**src/rtl/code_lock_ctrl.sv**
```systemverilog
// Keypad code lock controller: N-digit entry, wrong-attempt lockout, timed relock, in-field code change.
// Optional macro IDLE_TIMEOUT_EN adds an idle timeout that discards a stale partial entry.
module code_lock_ctrl #(
    parameter int NUM_DIGITS     = 4,
    parameter int DIGIT_W        = 4,
    parameter int MAX_WRONG      = 3,
    parameter int LOCKOUT_CYCLES = 1000,
    parameter int OPEN_CYCLES    = 500,
    parameter int IDLE_CYCLES    = 2000,
    parameter logic [NUM_DIGITS*DIGIT_W-1:0] DEFAULT_CODE = 16'h1234
) (
    input  logic                                 clock,
    input  logic                                 reset,
    input  logic                                 key_valid,
    input  logic [3:0]                           key_code,
    input  logic                                 set,
    output logic                                 open,
    output logic                                 lock,
    output logic                                 lockout,
    output logic                                 change,
    output logic                                 save_light,
    output logic [NUM_DIGITS*DIGIT_W-1:0]        data,
    output logic [$clog2(MAX_WRONG+1)-1:0]       count_wrong
);

    localparam int DW   = NUM_DIGITS * DIGIT_W;
    localparam int CW   = $clog2(NUM_DIGITS + 1);
    localparam int WW   = $clog2(MAX_WRONG + 1);
    localparam int LW   = $clog2(LOCKOUT_CYCLES + 1);
    localparam int OW   = $clog2(OPEN_CYCLES + 1);

    localparam logic [1:0] ST_LOCKED  = 2'd0;
    localparam logic [1:0] ST_OPEN    = 2'd1;
    localparam logic [1:0] ST_SET_NEW = 2'd2;
    localparam logic [1:0] ST_LOCKOUT = 2'd3;

    logic [1:0]    state_r, state_nxt_s;
    logic [DW-1:0] data_r, data_nxt_s, code_r, code_nxt_s;
    logic [CW-1:0] dcnt_r, dcnt_nxt_s;
    logic [WW-1:0] wrong_r, wrong_nxt_s, wrong_inc_s;
    logic [LW-1:0] lo_cnt_r, lo_cnt_nxt_s;
    logic [OW-1:0] op_cnt_r, op_cnt_nxt_s;
    logic          save_nxt_s;
    logic          is_digit_s, is_enter_s, is_clear_s, is_change_s, is_lock_s;
    logic [DW-1:0] entry_data_s;
    logic [CW-1:0] entry_dcnt_s;
    logic          full_s, match_s, idle_fire_s;

    assign is_digit_s  = key_valid && (key_code <= 4'd9);
    assign is_enter_s  = key_valid && (key_code == 4'hA);
    assign is_clear_s  = key_valid && (key_code == 4'hB);
    assign is_change_s = key_valid && (key_code == 4'hC);
    assign is_lock_s   = key_valid && (key_code == 4'hD);
    assign full_s      = (dcnt_r == CW'(NUM_DIGITS));
    assign match_s     = full_s && (data_r == code_r);
    assign wrong_inc_s = (wrong_r == WW'(MAX_WRONG)) ? wrong_r : wrong_r + WW'(1);

`ifdef IDLE_TIMEOUT_EN
    localparam int IW = $clog2(IDLE_CYCLES + 1);
    logic [IW-1:0] idle_cnt_r;

    assign idle_fire_s = (state_r == ST_LOCKED || state_r == ST_SET_NEW) && (dcnt_r != CW'(0))
                         && !key_valid && (idle_cnt_r == IW'(IDLE_CYCLES - 1));

    // Idle timer runs only while a partial entry is pending and no key arrives
    always_ff @(posedge clock or posedge reset) begin
        if (reset) begin
            idle_cnt_r <= '0;
        end else if (!(state_r == ST_LOCKED || state_r == ST_SET_NEW) || dcnt_r == CW'(0)
                     || key_valid || idle_fire_s) begin
            idle_cnt_r <= '0;
        end else begin
            idle_cnt_r <= idle_cnt_r + IW'(1);
        end
    end
`else
    assign idle_fire_s = 1'b0;
`endif

    // Shared digit-entry datapath; digits beyond NUM_DIGITS are dropped without shifting
    always_comb begin
        entry_data_s = data_r;
        entry_dcnt_s = dcnt_r;
        if (is_digit_s && !full_s) begin
            entry_data_s = (data_r << DIGIT_W) | DW'(key_code);
            entry_dcnt_s = dcnt_r + CW'(1);
        end else if (is_clear_s || idle_fire_s) begin
            entry_data_s = '0;
            entry_dcnt_s = '0;
        end else begin
            entry_data_s = data_r;
            entry_dcnt_s = dcnt_r;
        end
    end

    // Next-state logic; timers read zero outside their own state so each entry starts fresh
    always_comb begin
        state_nxt_s  = state_r;
        data_nxt_s   = data_r;
        dcnt_nxt_s   = dcnt_r;
        code_nxt_s   = code_r;
        wrong_nxt_s  = wrong_r;
        lo_cnt_nxt_s = '0;
        op_cnt_nxt_s = '0;
        save_nxt_s   = 1'b0;
        case (state_r)
            ST_LOCKED: begin
                if (is_enter_s) begin
                    data_nxt_s = '0;
                    dcnt_nxt_s = '0;
                    if (match_s) begin
                        state_nxt_s = ST_OPEN;
                        wrong_nxt_s = '0;
                    end else if (wrong_inc_s == WW'(MAX_WRONG)) begin
                        state_nxt_s = ST_LOCKOUT;
                        wrong_nxt_s = wrong_inc_s;
                    end else begin
                        wrong_nxt_s = wrong_inc_s;
                    end
                end else begin
                    data_nxt_s = entry_data_s;
                    dcnt_nxt_s = entry_dcnt_s;
                end
            end
            ST_OPEN: begin
                if (is_lock_s) begin
                    state_nxt_s = ST_LOCKED;
                end else if (is_change_s || set) begin
                    state_nxt_s = ST_SET_NEW;
                end else if (key_valid) begin
                    op_cnt_nxt_s = '0;
                end else if (op_cnt_r == OW'(OPEN_CYCLES - 1)) begin
                    state_nxt_s = ST_LOCKED;
                end else begin
                    op_cnt_nxt_s = op_cnt_r + OW'(1);
                end
            end
            ST_SET_NEW: begin
                if (is_enter_s || is_lock_s || idle_fire_s) begin
                    state_nxt_s = is_lock_s ? ST_LOCKED : ST_OPEN;
                    data_nxt_s  = '0;
                    dcnt_nxt_s  = '0;
                    if (is_enter_s && full_s) begin
                        code_nxt_s = data_r;
                        save_nxt_s = 1'b1;
                    end else begin
                        code_nxt_s = code_r;
                    end
                end else begin
                    data_nxt_s = entry_data_s;
                    dcnt_nxt_s = entry_dcnt_s;
                end
            end
            ST_LOCKOUT: begin
                if (lo_cnt_r == LW'(LOCKOUT_CYCLES - 1)) begin
                    state_nxt_s = ST_LOCKED;
                    wrong_nxt_s = '0;
                end else begin
                    lo_cnt_nxt_s = lo_cnt_r + LW'(1);
                end
            end
            default: begin
                state_nxt_s = ST_LOCKED;
                data_nxt_s  = '0;
                dcnt_nxt_s  = '0;
            end
        endcase
    end

    // State, datapath and registered output flags
    always_ff @(posedge clock or posedge reset) begin
        if (reset) begin
            state_r     <= ST_LOCKED;
            data_r      <= '0;
            dcnt_r      <= '0;
            code_r      <= DEFAULT_CODE;
            wrong_r     <= '0;
            lo_cnt_r    <= '0;
            op_cnt_r    <= '0;
            open        <= 1'b0;
            lock        <= 1'b1;
            lockout     <= 1'b0;
            change      <= 1'b0;
            save_light  <= 1'b0;
        end else begin
            state_r     <= state_nxt_s;
            data_r      <= data_nxt_s;
            dcnt_r      <= dcnt_nxt_s;
            code_r      <= code_nxt_s;
            wrong_r     <= wrong_nxt_s;
            lo_cnt_r    <= lo_cnt_nxt_s;
            op_cnt_r    <= op_cnt_nxt_s;
            open        <= (state_nxt_s == ST_OPEN);
            lock        <= (state_nxt_s == ST_LOCKED) || (state_nxt_s == ST_LOCKOUT);
            lockout     <= (state_nxt_s == ST_LOCKOUT);
            change      <= (state_nxt_s == ST_SET_NEW);
            save_light  <= save_nxt_s;
        end
    end

    assign data        = data_r;
    assign count_wrong = wrong_r;

endmodule

```
**config.mk**
```make
export PLATFORM = ihp-sg13g2
export DESIGN_NAME = code_lock_ctrl
export DESIGN_NICKNAME = d
export VERILOG_FILES = /design/src/rtl/code_lock_ctrl.sv
export SDC_FILE = /design/constraint.sdc
export NUM_CORES = 1
export LEC_CHECK = 0
export BUFFER_PORTS_ARGS = -buffer_cell sg13g2_buf_2
export CAP_MARGIN = 20
export CORE_MARGIN = 20
export CORE_UTILIZATION = 54
export DETAILED_ROUTE_END_ITERATION = 10
export HOLD_SLACK_MARGIN = 0.12
export PLACE_DENSITY = 0.84
export SLEW_MARGIN = 20
export SYNTH_ARGS = -nofsm -noshare
export SYNTH_HDL_FRONTEND = slang
export SYNTH_SLANG_ARGS = --single-unit
```
**constraint.sdc**
```tcl
create_clock -name clock -period 2.1 [get_ports clock]
set_input_delay 0.315 -clock clock [delete_from_list [all_inputs] [get_ports clock]]
set_output_delay 0.315 -clock clock [all_outputs]
set_load 0.005 [all_outputs]
```
**ihp-sg13g2_excerpts/config.mk**
```make
# Excerpt of ihp-sg13g2/config.mk
# A value set with ?= is a default, which the design's own settings replace.
export DONT_USE_CELLS += \
sg13g2_lgcp_1 \
sg13g2_sighold \
sg13g2_slgcp_1 \
sg13g2_dfrbp_2
export CORE_MARGIN ?= 17.5
export PLACE_DENSITY ?= 0.65
export MIN_ROUTING_LAYER    ?= Metal2
export MAX_ROUTING_LAYER    ?= Metal5
```
**ihp-sg13g2_excerpts/tech.lef**
```lef
# Excerpt of ihp-sg13g2/lef/sg13g2_tech.lef
LAYER Metal1
  TYPE ROUTING ;
  DIRECTION HORIZONTAL ;
  PITCH 0.42 ;
  WIDTH 0.16 ;
END Metal1
LAYER Metal2
  TYPE ROUTING ;
  DIRECTION VERTICAL ;
  PITCH 0.48 ;
  WIDTH 0.20 ;
END Metal2
LAYER Metal3
  TYPE ROUTING ;
  DIRECTION HORIZONTAL ;
  PITCH 0.42 ;
  WIDTH 0.20 ;
END Metal3
LAYER Metal4
  TYPE ROUTING ;
  DIRECTION VERTICAL ;
  PITCH 0.48 ;
  WIDTH 0.20 ;
END Metal4
LAYER Metal5
  TYPE ROUTING ;
  DIRECTION HORIZONTAL ;
  PITCH 0.42 ;
  WIDTH 0.20 ;
END Metal5
# Excerpt of ihp-sg13g2/lef/sg13g2_stdcell.lef
SITE CoreSite
  CLASS CORE ;
  SIZE 0.48 BY 3.78 ;
END CoreSite
```
**ihp-sg13g2_excerpts/setRC.tcl**
```tcl
# Excerpt of ihp-sg13g2/setRC.tcl
# Resistance in kohm and capacitance in pF, per um of wire. Final timing uses extracted values instead.
set_layer_rc -layer Metal2 -resistance 2.53519E-03 -capacitance 1.69121E-04
set_layer_rc -layer Metal3 -resistance 1.54329E-03 -capacitance 1.82832E-04
set_layer_rc -layer Metal4 -resistance 6.31424E-04 -capacitance 1.66454E-04
set_layer_rc -layer Metal5 -resistance 6.84051E-04 -capacitance 8.57431E-05
set_wire_rc -signal -resistance 2.07259E-03 -capacitance 1.73072E-04
set_wire_rc -clock -resistance 2.48603E-03 -capacitance 1.44812E-04
```
**ihp-sg13g2_excerpts/cells.lib**
```liberty
/* Excerpt of the cell library that the flow read, with its values unchanged. It holds, for a
   selection of cell families, the type with the most instances after synthesis of the first run.
   Some cells of the worst setup path after synthesis of the first run are included. Some of that
   path's arcs have their delay table, with only the index points near the path's slews and loads.
   Where several tables fit an arc's edges, the slowest sets its delay; tables that set no delay on
   this path are left out. The other tables are samples, cut to their first index points. Other
   cells, attributes and tables are omitted. */
/* ihp-sg13g2/lib/sg13g2_stdcell_typ_1p20V_25C.lib */
library (sg13g2_stdcell_typ_1p20V_25C) {
  delay_model : table_lookup;
  capacitive_load_unit (1,pf);
  leakage_power_unit : "1pW";
  time_unit : "1ns";
  voltage_unit : "1V";
  nom_temperature : 25;
  nom_voltage : 1.2;
  operating_conditions (sg13g2_stdcell_typ_1p20V_25C) {
    process : 1;
    temperature : 25;
    voltage : 1.2;
  }
  lu_table_template (TIMING_DELAY_7x7ds1) {
    variable_1 : input_net_transition;
    variable_2 : total_output_net_capacitance;
  }
  power_lut_template (passive_POWER_7x1ds1) {
    variable_1 : input_transition_time;
  }
  cell (sg13g2_buf_1) {
    area : 7.2576;
    pin (X) {
      direction : "output";
      function : "A";
      max_capacitance : 0.3;
      timing () {
        related_pin : "A";
        timing_sense : positive_unate;
        timing_type : combinational;
        cell_fall (TIMING_DELAY_7x7ds1) {
          index_1 ("0.0186, 0.0966");
          index_2 ("0.001, 0.0234, 0.039");
          values ( \
            "0.0526983, 0.107891, 0.142774", \
            "0.0854813, 0.142136, 0.177085" \
          );
        }
      }
    }
    pin (A) {
      direction : "input";
      capacitance : 0.00226339;
      rise_capacitance : 0.00229273;
      fall_capacitance : 0.00223405;
    }
  }
  cell (sg13g2_dfrbpq_1) {
    area : 48.9888;
    cell_leakage_power : 510.516;
    pin (Q) {
      direction : "output";
      function : "IQ";
      max_capacitance : 0.3;
    }
    pin (CLK) {
      direction : "input";
      capacitance : 0.00276968;
      rise_capacitance : 0.00296935;
      fall_capacitance : 0.00253673;
      internal_power () {
        rise_power (passive_POWER_7x1ds1) {
          index_1 ("0.0186, 0.0966");
          values ( \
            "0.0110468, 0.0106605" \
          );
        }
      }
    }
    pin (D) {
      direction : "input";
      capacitance : 0.00141962;
      rise_capacitance : 0.00140953;
      fall_capacitance : 0.00142972;
    }
    pin (RESET_B) {
      direction : "input";
      capacitance : 0.00508666;
      rise_capacitance : 0.00509659;
      fall_capacitance : 0.00507838;
    }
    ff (IQ,IQN) {
      clear : "RESET_B'";
      clocked_on : "CLK";
      next_state : "D";
    }
  }
  cell (sg13g2_nand2_1) {
    area : 7.2576;
    cell_leakage_power : 81.2456;
    pin (Y) {
      direction : "output";
      function : "!(A*B)";
      max_capacitance : 0.3;
    }
    pin (A) {
      direction : "input";
      capacitance : 0.00288593;
      rise_capacitance : 0.00292764;
      fall_capacitance : 0.00284422;
    }
    pin (B) {
      direction : "input";
      capacitance : 0.00297812;
      rise_capacitance : 0.00309603;
      fall_capacitance : 0.0028602;
    }
  }
  cell (sg13g2_nand2_2) {
    area : 10.8864;
    pin (Y) {
      direction : "output";
      function : "!(A*B)";
      max_capacitance : 0.6;
      timing () {
        related_pin : "B";
        timing_sense : negative_unate;
        timing_type : combinational;
        cell_fall (TIMING_DELAY_7x7ds1) {
          index_1 ("0.0186, 0.0966, 0.174");
          index_2 ("0.001, 0.0468, 0.078");
          values ( \
            "0.0335398, 0.133185, 0.199677", \
            "0.0573555, 0.170153, 0.237361", \
            "0.0707263, 0.201703, 0.271956" \
          );
        }
      }
    }
    pin (A) {
      direction : "input";
      capacitance : 0.00559162;
      rise_capacitance : 0.00568422;
      fall_capacitance : 0.00549903;
    }
    pin (B) {
      direction : "input";
      capacitance : 0.00571313;
      rise_capacitance : 0.00595231;
      fall_capacitance : 0.00547395;
    }
  }
  cell (sg13g2_nand2b_1) {
    area : 9.072;
    pin (Y) {
      direction : "output";
      function : "!(!A_N*B)";
      max_capacitance : 0.3;
      timing () {
        related_pin : "A_N";
        timing_sense : positive_unate;
        timing_type : combinational;
        cell_fall (TIMING_DELAY_7x7ds1) {
          index_1 ("0.0186, 0.0966");
          index_2 ("0.001, 0.0234, 0.039");
          values ( \
            "0.0626503, 0.158686, 0.222765", \
            "0.0948581, 0.191487, 0.25572" \
          );
        }
      }
    }
    pin (A_N) {
      direction : "input";
      capacitance : 0.00224218;
      rise_capacitance : 0.0022721;
      fall_capacitance : 0.00221226;
    }
    pin (B) {
      direction : "input";
      capacitance : 0.00302537;
      rise_capacitance : 0.00314371;
      fall_capacitance : 0.00290704;
    }
  }
  cell (sg13g2_nor2_1) {
    area : 7.2576;
    cell_leakage_power : 82.9235;
    pin (Y) {
      direction : "output";
      function : "!(A+B)";
      max_capacitance : 0.3;
    }
    pin (A) {
      direction : "input";
      capacitance : 0.00304068;
      rise_capacitance : 0.00301218;
      fall_capacitance : 0.00306918;
    }
    pin (B) {
      direction : "input";
      capacitance : 0.00291906;
      rise_capacitance : 0.00299277;
      fall_capacitance : 0.00284534;
    }
  }
  cell (sg13g2_nor2b_1) {
    area : 9.072;
    pin (Y) {
      direction : "output";
      function : "!(A+!B_N)";
      max_capacitance : 0.3;
      timing () {
        related_pin : "A";
        timing_sense : negative_unate;
        timing_type : combinational;
        cell_rise (TIMING_DELAY_7x7ds1) {
          index_1 ("0.0186, 0.0966, 0.174");
          index_2 ("0.001, 0.0234");
          values ( \
            "0.035322, 0.168088", \
            "0.0582541, 0.20336", \
            "0.0706163, 0.236802" \
          );
        }
      }
    }
    pin (A) {
      direction : "input";
      capacitance : 0.00292348;
      rise_capacitance : 0.00299738;
      fall_capacitance : 0.00284958;
    }
    pin (B_N) {
      direction : "input";
      capacitance : 0.00226593;
      rise_capacitance : 0.00229613;
      fall_capacitance : 0.00223574;
    }
  }
  cell (sg13g2_o21ai_1) {
    area : 9.072;
    pin (Y) {
      direction : "output";
      function : "!((A1+A2)*B1)";
      max_capacitance : 0.3;
      timing () {
        related_pin : "B1";
        timing_sense : negative_unate;
        timing_type : combinational;
        when : "(!A1 * A2)";
        cell_fall (TIMING_DELAY_7x7ds1) {
          index_1 ("0.0186, 0.0966");
          index_2 ("0.001, 0.0234");
          values ( \
            "0.0305325, 0.125421", \
            "0.0513187, 0.164905" \
          );
        }
      }
    }
    pin (A1) {
      direction : "input";
      capacitance : 0.00337155;
      rise_capacitance : 0.00346418;
      fall_capacitance : 0.00327892;
    }
    pin (A2) {
      direction : "input";
      capacitance : 0.0033406;
      rise_capacitance : 0.00352754;
      fall_capacitance : 0.00315366;
    }
    pin (B1) {
      direction : "input";
      capacitance : 0.00320963;
      rise_capacitance : 0.00329962;
      fall_capacitance : 0.00311964;
    }
  }
  cell (sg13g2_or3_2) {
    area : 14.5152;
    pin (X) {
      direction : "output";
      function : "(A+B+C)";
      max_capacitance : 0.6;
      timing () {
        related_pin : "C";
        timing_sense : positive_unate;
        timing_type : combinational;
        cell_fall (TIMING_DELAY_7x7ds1) {
          index_1 ("0.0186, 0.0966, 0.174");
          index_2 ("0.001, 0.0468, 0.078");
          values ( \
            "0.14715, 0.238257, 0.279294", \
            "0.176926, 0.267841, 0.309214", \
            "0.204113, 0.29589, 0.336976" \
          );
        }
      }
    }
    pin (A) {
      direction : "input";
      capacitance : 0.00258569;
      rise_capacitance : 0.00259398;
      fall_capacitance : 0.00257739;
    }
    pin (B) {
      direction : "input";
      capacitance : 0.00252154;
      rise_capacitance : 0.00255633;
      fall_capacitance : 0.00248675;
    }
    pin (C) {
      direction : "input";
      capacitance : 0.00239671;
      rise_capacitance : 0.002495;
      fall_capacitance : 0.00229842;
    }
  }
}
```
# [Cells and area after synthesis of the first run, for the excerpt's cell types]
[synth_cell_usage] cell="dfrbpq_1" n=63 total_area_um2=3086.3
[synth_cell_usage] cell="nand2_1" n=54 total_area_um2=391.9
[synth_cell_usage] cell="nor2_1" n=33 total_area_um2=239.5
[synth_cell_usage] cell="o21ai_1" n=10 total_area_um2=90.7
[synth_cell_usage] cell="nand2b_1" n=4 total_area_um2=36.3
[synth_cell_usage] cell="buf_1" n=4 total_area_um2=29.0
[synth_cell_usage] cell="nor2b_1" n=3 total_area_um2=27.2
[synth_cell_usage] cell="or3_2" n=1 total_area_um2=14.5
[synth_cell_usage] cell="nand2_2" n=1 total_area_um2=10.9
[synth_cell_usage] cell="other types (22)" n=123 total_area_um2=1487.8
[synth_cell_usage] cell="total" n=296 total_area_um2=5414.1

# [Worst setup path after synthesis of the first run, arc by arc]
# Ideal clock, no wire load.
[synth_path_start] kind="input to register" port_arrival_ns=0.3150
[synth_path_arcs] cell="nand2b_1" arc="A_N -> Y" edges="fall -> fall" in_slew_ns=0.0000 load_pF=0.0050 arc_delay_ns=0.0722
[synth_path_arcs] cell="or3_2" arc="C -> X" edges="fall -> fall" in_slew_ns=0.0439 load_pF=0.0114 arc_delay_ns=0.1774
[synth_path_arcs] cell="nor2b_1" arc="A -> Y" edges="fall -> rise" in_slew_ns=0.0541 load_pF=0.0090 arc_delay_ns=0.0948
[synth_path_arcs] cell="nand2_2" arc="B -> Y" edges="rise -> fall" in_slew_ns=0.0967 load_pF=0.0158 arc_delay_ns=0.0938
[synth_path_arcs] cell="buf_1" arc="A -> X" edges="fall -> fall" in_slew_ns=0.0729 load_pF=0.0300 arc_delay_ns=0.1466
[synth_path_arcs] cell="nand2_1" arc="B -> Y" edges="fall -> rise" in_slew_ns=0.0999 load_pF=0.0033 arc_delay_ns=0.0612
[synth_path_arcs] cell="o21ai_1" arc="B1 -> Y" edges="rise -> fall" in_slew_ns=0.0432 load_pF=0.0014 arc_delay_ns=0.0390
[synth_path_end] arrival_ns=1.0001 t_required_ns=1.9762 slack_ns=0.9761

==> results.py, run 1 <==
metrics = {
    "detailed_routing": {
        "wl_metal2_mm": 4.71,
        "drt_iter0_drc": 108,
        "wl_per_cell_um": 24.2,
        "wl_metal3_mm": 3.81,
        "vias_per_cell": 6.01,
        "wl_metal4_um": 92,
        "routed_wl_mm": 8.62,
        "drtAntennaViolNets": 0,
        "drc": 0,
        "routed.top_layer": "Metal4",
        "via_count": 2140,
        "dr.pass1.iters": 4,
    },
    "cells_and_area": {
        "area_growth_pct": 13.3,
        "diodes": 0,
        "fin_nets": 365,
        "drive_gt1_frac": 0.154,
    },
    "place": {
        "gp_congestion": 0.496,
        "pre_cts_ws_ns": 0.670,
        "dpl.hpwl_mm": 6.55,
        "io_buffers": 30,
    },
    "synthesis": {
        "syn_nets": 304,
        "yosysMostFrequentCell": "dfrbpq_1",
        "synthCells": 296,
        "netlist_area_um2": 5410,
        "synth_area_leaders": "dfrbpq_1 (57%), nand2_1 (7.2%), xor2_1 (5.9%)",
        "syn_avg_cell_area_um2": 18.3,
        "synth_common_cells": "dfrbpq_1 (63), nand2_1 (54), nor2_1 (33)",
        "synthFlopType": "dfrbpq_1",
        "synth_area_leader_cell": "dfrbpq_1",
        "yosysSeqAreaShare": 0.570,
        "synth.top_cell.area_share": 0.570,
        "yosysWarnings": 1,
        "netlist-cell-type-count": 31,
        "ys_ff_latch": 63,
    },
    "pwr": {
        "leakagePower_nw": 240,
        "total_power_mw": 2.52,
        "ir_worst_vdd_v": 0.00546,
        "power_density_nw_per_um2": 411,
    },
    "floorplanning": {
        "initial_core_util": 0.574,
        "core_area_um2": 9430,
        "io_pins": 31,
        "dieWidth_um": 140,
        "tapCellCount": 0,
        "num_rows": 25,
        "fp.dieH_um": 140,
        "die_area_um2": 19600,
    },
    "clock_tree": {
        "cts_setup_buffers": 0,
        "cts_made_buffers": 17,
        "htree_levels": 4,
        "clk_latency_ns": 0.33,
        "clk_path_buf_depth": 2,
        "postCtsHoldBufs": 0,
        "ctsRootBufferMaster": "buf_4",
        "cts_tree": "done",
        "clk_pin_slew_ns": 0.03,
        "cts.sinks": 63,
        "cts.repair.resized": 0,
    },
    "sta": {
        "hold_violations": 0,
        "fin_setup_tns_ns": 0,
        "whs_ns": 0.182,
        "setup_viol": 0,
        "fanout_violations": 1,
        "drv_slew": 0,
        "timing.fmax_ghz": 0.770,
        "worstMarginPinSlew_ns": 0.315,
        "rsz0062_at_grt": "false",
        "max_slew_margin": 0.874,
        "clock_skew_ns": 0.00420,
        "layout_setup_ws_ns": 0.801,
        "fin_crit_sh": 0.618,
        "finalCriticalPeriod_ns": 1.30,
    },
    "critical_path": {
        "cp-start-kind": "flop",
        "crit_arrival_ns": 1.50,
        "path_class": "reg -> reg",
        "end_kind": "flop",
        "reg2reg_slack_ns": 0.80,
        "cp.required_ns": 2.30,
        "crit_fanout": 5,
    },
    "grt": {
        "gr-total-overflow": 0,
        "antenna_found_initial": 0,
        "grt_pass1_wl_mm": 13.7,
        "grt_max_degree": 17,
        "grtUsageTotal": 0.0624,
        "grt_pass1_vias": 2210,
    },
    "run": {
        "drv_cap": 0,
    },
    "status": {
        "status": "finished with violations",
        "failed_checks": "fanout limit",
    },
    "min_path": {
        "min_path_type": "in -> reg",
    },
}
-- sequential cells by signal, indices dropped and copies added, names as in the netlist --
signal	cells
lock	1
count_wrong	2
data	16
open	1
save_light	1
code_r	16
change	1
lockout	1
dcnt_r	3
lo_cnt_r	10
state_r	2
op_cnt_r	9
-- per-layer routing --
layer   vias to the layer above  GRT usage
Metal1                     1156          -
Metal3                       16      0.102
Metal5                        -          0
Metal4                        0          0
Metal2                      968      0.155
-- metrics by stage --
stage          instances  instance area, µm²  utilization
2_1_floorplan        296                5410            -
3_3_place_gp         338                5740        0.608
3_5_place_dp         338                5740        0.608
4_1_cts              356                6140        0.650
5_1_grt              356                6140        0.650
6_report             356                6140        0.650
-- cells in the final DEF, fill, tap and decap left out --
| master | synthesis | routed |
|---|---|---|
| dfrbpq_1 | 63 | 63 |
| nand2_1 | 54 | 54 |
| nor2_1 | 33 | 33 |
| buf_2 | 2 | 30 |
| a21oi_1 | 23 | 23 |
| xor2_1 | 22 | 22 |
| buf_1 | 4 | 21 |
| buf_8 | 1 | 16 |
| mux2_1 | 12 | 12 |
| nand3_1 | 11 | 11 |
| xnor2_1 | 11 | 11 |
| o21ai_1 | 10 | 10 |
| inv_1 | 8 | 9 |
| and2_1 | 7 | 7 |
| nand2b_1 | 4 | 4 |
| nand3b_1 | 4 | 4 |
| nor2b_1 | 3 | 3 |
| a21o_1 | 3 | 3 |
| nand4_1 | 3 | 3 |
| nor4_1 | 3 | 3 |
| nor3_2 | 2 | 2 |
| nor3_1 | 2 | 2 |
| nor4_2 | 2 | 2 |
| nor2_2 | 1 | 1 |
| or3_2 | 1 | 1 |
| a22oi_1 | 1 | 1 |
| and3_1 | 1 | 1 |
| and3_2 | 1 | 1 |
| nand2_2 | 1 | 1 |
| or2_1 | 1 | 1 |
| buf_4 | 2 | 1 |
-- power breakdown --
group          internal [mW]  switching [mW]
Sequential              1.60               0
Combinational        0.00951          0.0230
Clock                  0.574           0.317
Total                   2.18           0.340
-- area by class of cell --
| cell class | instances | area, µm² |
|---|---|---|
| inverters | 8 | 43.5 |
| repair buffers | 51 | 425 |
| fillers | 466 | 3300 |
| flip-flops and latches | 63 | 3090 |
| multi-input cells | 216 | 2180 |
| clock inverters | 1 | 5.44 |
| clock buffers | 17 | 392 |
-- worst max-delay path, stage by stage (launching register included) --
cell	delay, ns
dfrbpq_1	0.22
xor2_1	0.12
nor4_1	0.17
nand3_1	0.13
nor4_2	0.29
nand3b_1	0.16
nand3b_1	0.08
-- path summary, 6_finish.rpt --
path	end	from	cells past startpoint
max	state_r[1]	data[11]	6
min	data[0]	key_code[0]	3
max reg2reg	state_r[1]	data[11]	6
min reg2reg	op_cnt_r[0]	op_cnt_r[0]	1
max in group asynchronous	op_cnt_r[8]	reset	5
min in group asynchronous	code_r[15]	reset	2
-- kinds of logic (layout without fill, tap and decap cells) --
family,Yosys count,count (layout),share of synthesized area
buffers and inverters,17,77,0.0265
xor gates and xnor gates,33,33,0.0885
AOI/OAI and AO/OA,37,37,0.0643
muxes,12,12,0.0402
DFF,63,63,0.570
and+or+nand+nor,134,134,0.210
Note: power is estimated with default switching activity, not from simulation.
==> run 2: changes to the inputs <==
- ABC_AREA: unset -> 1
- CORE_UTILIZATION: 54 -> 53
- PLACE_DENSITY: 0.84 -> 0.85
- clock period: 2.1 -> 1.1 ns (I/O delays scaled with it)
==> run 2 against run 1 <==
Compared with the run above:
- the flow still finishes with violations (fanout limit)
- global-route usage increased by 0.79 points
- via count increased by 35%
- combinational power increased to 2.8 times the previous value
- final cell count increased by 40%
- fmax increased by 18%
- first-iteration DRC count increased by 110%
- flip-flop and latch count unchanged
- routed wire length increased by 27%
- synthesized cell count increased by 27%
- critical path type unchanged
- critical endpoint is now lock
==> results.py, run 2 <==
metrics = {
    "critical_path": {
        "crit_slowest_cell": "dfrbpq_1",
        "end_kind": "flop",
        "cp_top_family": "simple AND/OR/NAND/NOR gates",
        "path_buf_inv": 0,
        "rr_endpoint": "lock",
        "crit_arrival_ns": 1.32,
        "crit_start": "code_r[4]",
        "cp_slowest_stage_delay_ns": 0.20,
        "path_cells": "xor2_1 -> nand2_1 -> nor2_1 -> nand3_1 -> nor2b_2 -> nor2b_2 -> nor2_2 -> nand2_2 -> nand2_2",
        "crit_path_end": "lock",
        "crit_fanout": 2,
        "path_class": "reg -> reg",
        "cp.required_ns": 1.32,
        "crit_cells": 9,
        "reg2reg_depth": 9,
        "cp-start-kind": "flop",
        "timing.rr.start": "code_r[4]",
        "reg2reg_slack_ns": 0.003,
    },
    "clock_tree": {
        "cts_made_buffers": 17,
        "clk_pin_slew_ns": 0.03,
        "ctsRootBufferMaster": "buf_4",
        "cts.sinks": 63,
        "cts_tree": "done",
        "htree_levels": 4,
        "clk_latency_ns": 0.33,
        "clk_path_buf_depth": 2,
    },
    "floorplanning": {
        "num_rows": 27,
        "core_area_um2": 10700,
        "fp.dieH_um": 145,
        "initial_core_util": 0.549,
        "io_pins": 31,
        "dieWidth_um": 145,
        "die_area_um2": 21100,
        "tapCellCount": 0,
    },
    "sta": {
        "clock_skew_ns": 0.00247,
        "fanout_violations": 1,
        "finalCriticalPeriod_ns": 1.10,
        "whs_ns": 0.148,
        "fin_crit_sh": 0.998,
        "drv_slew": 0,
        "rsz0062_at_grt": "true",
        "timing.fmax_ghz": 0.911,
        "worstMarginPinSlew_ns": 0.214,
        "fin_setup_tns_ns": 0,
        "setup_viol": 0,
        "hold_violations": 0,
        "max_slew_margin": 0.915,
    },
    "grt": {
        "grt_max_degree": 17,
        "gr-total-overflow": 0,
        "grtUsageTotal": 0.0704,
        "antenna_found_initial": 0,
        "grt_pass1_vias": 2792,
        "grt_pass1_wl_mm": 16.8,
    },
    "detailed_routing": {
        "routed_wl_mm": 10.9,
        "drt_iter0_drc": 227,
        "drtAntennaViolNets": 0,
        "vias_per_cell": 5.80,
        "via_count": 2886,
        "dr.pass1.iters": 4,
        "wl_per_cell_um": 21.9,
        "drc": 0,
    },
    "synthesis": {
        "synth.top_cell.area_share": 0.527,
        "yosysWarnings": 1,
        "synth_area_leaders": "dfrbpq_1 (53%), nor2_1 (7.6%), nand2_1 (5.2%)",
        "synth_area_leader_cell": "dfrbpq_1",
        "netlist-cell-type-count": 28,
        "synthCells": 375,
        "synth_common_cells": "dfrbpq_1 (63), nor2_1 (61), inv_1 (46)",
        "syn_avg_cell_area_um2": 15.6,
        "ys_ff_latch": 63,
        "yosysSeqAreaShare": 0.527,
        "yosysMostFrequentCell": "dfrbpq_1",
        "netlist_area_um2": 5860,
        "syn_nets": 383,
        "synthFlopType": "dfrbpq_1",
    },
    "cells_and_area": {
        "area_growth_pct": 23.5,
        "diodes": 0,
        "mostFrequentLayoutCells": "buf_1 (63), nor2_1 (57), dfrbpq_1 (52)",
        "n_fill_cell": 488,
        "layout_commonest_cell": "buf_1",
        "drive_gt1_frac": 0.263,
        "fin_nets": 507,
        "design_area_um2": 7240,
    },
    "place": {
        "io_buffers": 30,
        "dpl.hpwl_mm": 7.95,
        "placed_cell_area_um2": 6470,
        "gp_congestion": 0.509,
    },
    "pwr": {
        "power_density_nw_per_um2": 671,
        "ir_worst_vdd_v": 0.0124,
        "leakagePower_nw": 267,
    },
    "status": {
        "failed_checks": "fanout limit",
        "status": "finished with violations",
    },
    "min_path": {
        "min_path_type": "in -> reg",
    },
    "run": {
        "drv_cap": 0,
    },
}
-- run 2: cell types whose count changed after synthesis, sizes merged, moves of 7 or more --
cell,previous run,this run
xor2,22,5
nor3,4,26
nor2b,3,13
inv,8,52
and2,7,0
nor2,34,70
mux2,12,4
o21ai,10,25
-- run 2: routing by layer --
layer	part of all wire	track usage	vias up	wire, µm
Metal5	0	0	-	0
Metal4	0.046	0.00109	0	497
Metal3	0.41	0.104	105	4450
Metal2	0.55	0.187	1299	5960
Metal1	-	-	1482	-
-- run 2: cell families (layout without fill, tap and decap cells) --
group / Yosys count / in the layout / share of synthesized area
AO/OA/AOI/OAI: 54 / 54 / 0.0839
XOR/XNOR: 15 / 15 / 0.0372
buffers and inverters: 60 / 183 / 0.0771
flip-flops: 63 / 63 / 0.527
multiplexers: 4 / 4 / 0.0124
AND/OR/NAND/NOR: 179 / 179 / 0.263
-- run 2: cell type report --
type	instances	area (µm²)	area share
inverters	52	305	0.0421
multi-input cells	252	2380	0.328
repair buffers	113	1050	0.146
flip-flops and latches	63	3110	0.429
clock inverters	1	5.44	0.000752
clock buffers	17	392	0.0541
-- run 2: report_power, final --
part           total (mW)  switching [mW]  internal, mW
logic              0.0899          0.0550        0.0348
registers            3.05        0.000355          3.05
clock network        1.72           0.624          1.10
total                4.86           0.679          4.18
-- run 2: worst min path at each step --
stage | start | end | slack (ns) | depth (start not counted)
floorplan | op_cnt_r[0] | op_cnt_r[0] | 0.26 | 1
global placement | lo_cnt_r[0] | lo_cnt_r[0] | 0.27 | 1
detailed placement | op_cnt_r[0] | op_cnt_r[0] | 0.27 | 1
CTS | set | op_cnt_r[0] | 0.12 | 5
global route | set | op_cnt_r[0] | 0.13 | 5
finish | set | op_cnt_r[0] | 0.15 | 5
-- run 2: tightest hold or removal path: cells and delay by family --
kind	cells	cell delay, ns
buffers and inverters	2	0.12
AND/OR/NAND/NOR	3	0.17
-- run 2: timing repair --
action                                 in CTS  in global routing
pin swaps                                   1                 18
endpoints found under the hold margin       8                  0
setup endpoints to repair                   5                 36
gates resized for setup                     4                 28
hold buffers                                6                  0
setup buffers                               2                 18
-- run 2: stage by stage --
stage           util  worst slack [ns]  instances  power, mW
6_report       0.678           0.00265        498       4.86
3_3_place_gp   0.606            0.0295        454       3.14
3_5_place_dp   0.606           -0.0302        454       3.15
4_1_cts        0.655           0.00596        480       4.87
2_1_floorplan      -             0.138        375       3.11
5_1_grt        0.678            -0.110        498       4.98
==> run 3: changes to the inputs <==
- PLACE_DENSITY: 0.85 -> unset
- PLACE_DENSITY_LB_ADDON: unset -> 0.3
- RECOVER_POWER: unset -> 100
==> run 3 against run 2 <==
Compared with the run above:
- the flow still finishes with violations (fanout limit)
- critical endpoint is now open
- cell area down 3.6%
- critical path type unchanged
- first-iteration DRC count down 37%
- utilization decreased by 2.4 points
- routed wire length down 10%
- fmax up 1.8%
- final cell count down 3.6%
==> results.py, run 3 (synthesis gave the netlist of run 2 again) <==
metrics = {
    "status": {
        "status": "finished with violations",
        "failed_checks": "fanout limit",
    },
    "clock_tree": {
        "ctsRootBufferMaster": "buf_4",
        "clk_path_buf_depth": 2,
        "cts_tree": "done",
        "cts_made_buffers": 17,
        "htree_levels": 4,
        "clk_latency_ns": 0.33,
        "cts.sinks": 63,
        "clk_pin_slew_ns": 0.03,
    },
    "detailed_routing": {
        "wl_metal4_um": 170,
        "routed_wl_mm": 9.77,
        "drtAntennaViolNets": 0,
        "drt_iter0_drc": 144,
        "wl_metal3_mm": 4.31,
        "dr.pass1.iters": 4,
        "via_count": 2648,
        "wl_metal2_mm": 5.27,
        "vias_per_cell": 5.52,
        "drc": 0,
        "wl_per_cell_um": 20.4,
    },
    "sta": {
        "worstMarginPinSlew_ns": 0.227,
        "hold_violations": 0,
        "fin_crit_sh": 0.980,
        "rsz0062_at_grt": "true",
        "max_slew_margin": 0.910,
        "drv_slew": 0,
        "setup_viol": 0,
        "timing.fmax_ghz": 0.928,
        "fanout_violations": 1,
        "clock_skew_ns": 0.00275,
        "finalCriticalPeriod_ns": 1.08,
        "layout_setup_ws_ns": 0.0225,
    },
    "cells_and_area": {
        "diodes": 0,
        "n_fill_cell": 574,
        "fin_nets": 489,
        "mostFrequentLayoutCells": "buf_1 (64), nor2_1 (60), dfrbpq_1 (56)",
        "layout_commonest_cell": "buf_1",
        "drive_gt1_frac": 0.196,
        "area_growth_pct": 19.1,
        "post-route-util": 0.653,
    },
    "floorplanning": {
        "num_rows": 27,
        "core_area_um2": 10700,
        "initial_core_util": 0.549,
        "io_pins": 31,
        "dieWidth_um": 145,
        "die_area_um2": 21100,
        "fp.dieH_um": 145,
        "tapCellCount": 0,
    },
    "critical_path": {
        "cp_slowest_stage_delay_ns": 0.20,
        "crit_fanout": 2,
        "path_class": "reg -> reg",
        "cp_top_family": "simple AND/OR/NAND/NOR gates",
        "cp-start-kind": "flop",
        "cp.required_ns": 1.32,
        "crit_slowest_cell": "xor2_1",
        "path_cells": "xor2_1 -> nand2_1 -> nor2_1 -> nand3_1 -> nor2b_2 -> nor2b_2 -> nor2_2 -> nand2_2 -> inv_1",
        "end_kind": "flop",
        "cpMostUsedCell": "nor2b_2",
        "crit_arrival_ns": 1.29,
        "path_buf_inv": 1,
    },
    "grt": {
        "grt_max_degree": 17,
        "grtUsageTotal": 0.0663,
        "grt_pass1_vias": 2734,
        "antenna_found_initial": 0,
        "gr-total-overflow": 0,
        "grt_pass1_wl_mm": 15.7,
    },
    "min_path": {
        "min_path_type": "in -> reg",
    },
    "pwr": {
        "leakagePower_nw": 264,
        "ir_worst_vdd_v": 0.00560,
        "power_density_nw_per_um2": 695,
    },
    "place": {
        "pre_cts_ws_ns": -0.0115,
        "io_buffers": 30,
        "dpl.hpwl_mm": 7.46,
        "gp_congestion": 0.498,
    },
    "run": {
        "drv_cap": 0,
    },
}
## run 3: through the flow
| stage | power (mW) | TNS (ns) | instance area (µm²) | hold slack, ns | cells |
|---|---|---|---|---|---|
| 2_1_floorplan | 3.11 | 0 | 5860 | 0.256 | 375 |
| 3_3_place_gp | 3.15 | 0 | 6480 | 0.269 | 447 |
| 3_5_place_dp | 3.15 | -0.0147 | 6480 | 0.276 | 447 |
| 4_1_cts | 4.89 | 0 | 6980 | 0.129 | 471 |
| 5_1_grt | 4.98 | -0.316 | 6980 | 0.152 | 480 |
| 6_report | 4.85 | 0 | 6980 | 0.148 | 480 |
## run 3: repair_timing
item | in CTS | in global routing
gates resized for setup | 0 | 18
setup buffers | 0 | 10
hold buffers | 6 | 0
endpoints found under the setup margin | 0 | 24
hold endpoints to repair | 11 | 0
## run 3: worst min-delay path: stages
cell	delay [ns]
buf_2	0.06
nand2b_1	0.08
nor2_1	0.04
inv_1	0.06
nor2_1	0.04
## run 3: area by class of cell
class	count	area (µm²)	area share
Timing Repair Buffer	95	858	0.123
Multi-Input combinational cell	252	2320	0.333
Inverter	52	303	0.0434
Sequential cell	63	3100	0.444
Clock inverter	1	5.44	0.000780
Clock buffer	17	392	0.0562
## run 3: worst paths after layout
check,slack (ns),endpoint,cells past startpoint,start
max,0.02,open,9,data[4]
min,0.15,op_cnt_r[0],5,set
max reg2reg,0.02,open,9,data[4]
min reg2reg,0.27,op_cnt_r[0],1,op_cnt_r[0]
max in group asynchronous,0.04,count_wrong[0],5,reset
min in group asynchronous,0.56,data[8],3,reset
## run 3: power breakdown
part	switching (mW)	internal, mW
logic	0.0515	0.0308
registers	0.000520	3.05
clock network	0.625	1.10
## run 3: per-layer routing
layer	part of all wire	GRT usage
Metal2	0.54	0.169
Metal3	0.44	0.104
Metal5	0.0017	0
Metal4	0.017	0
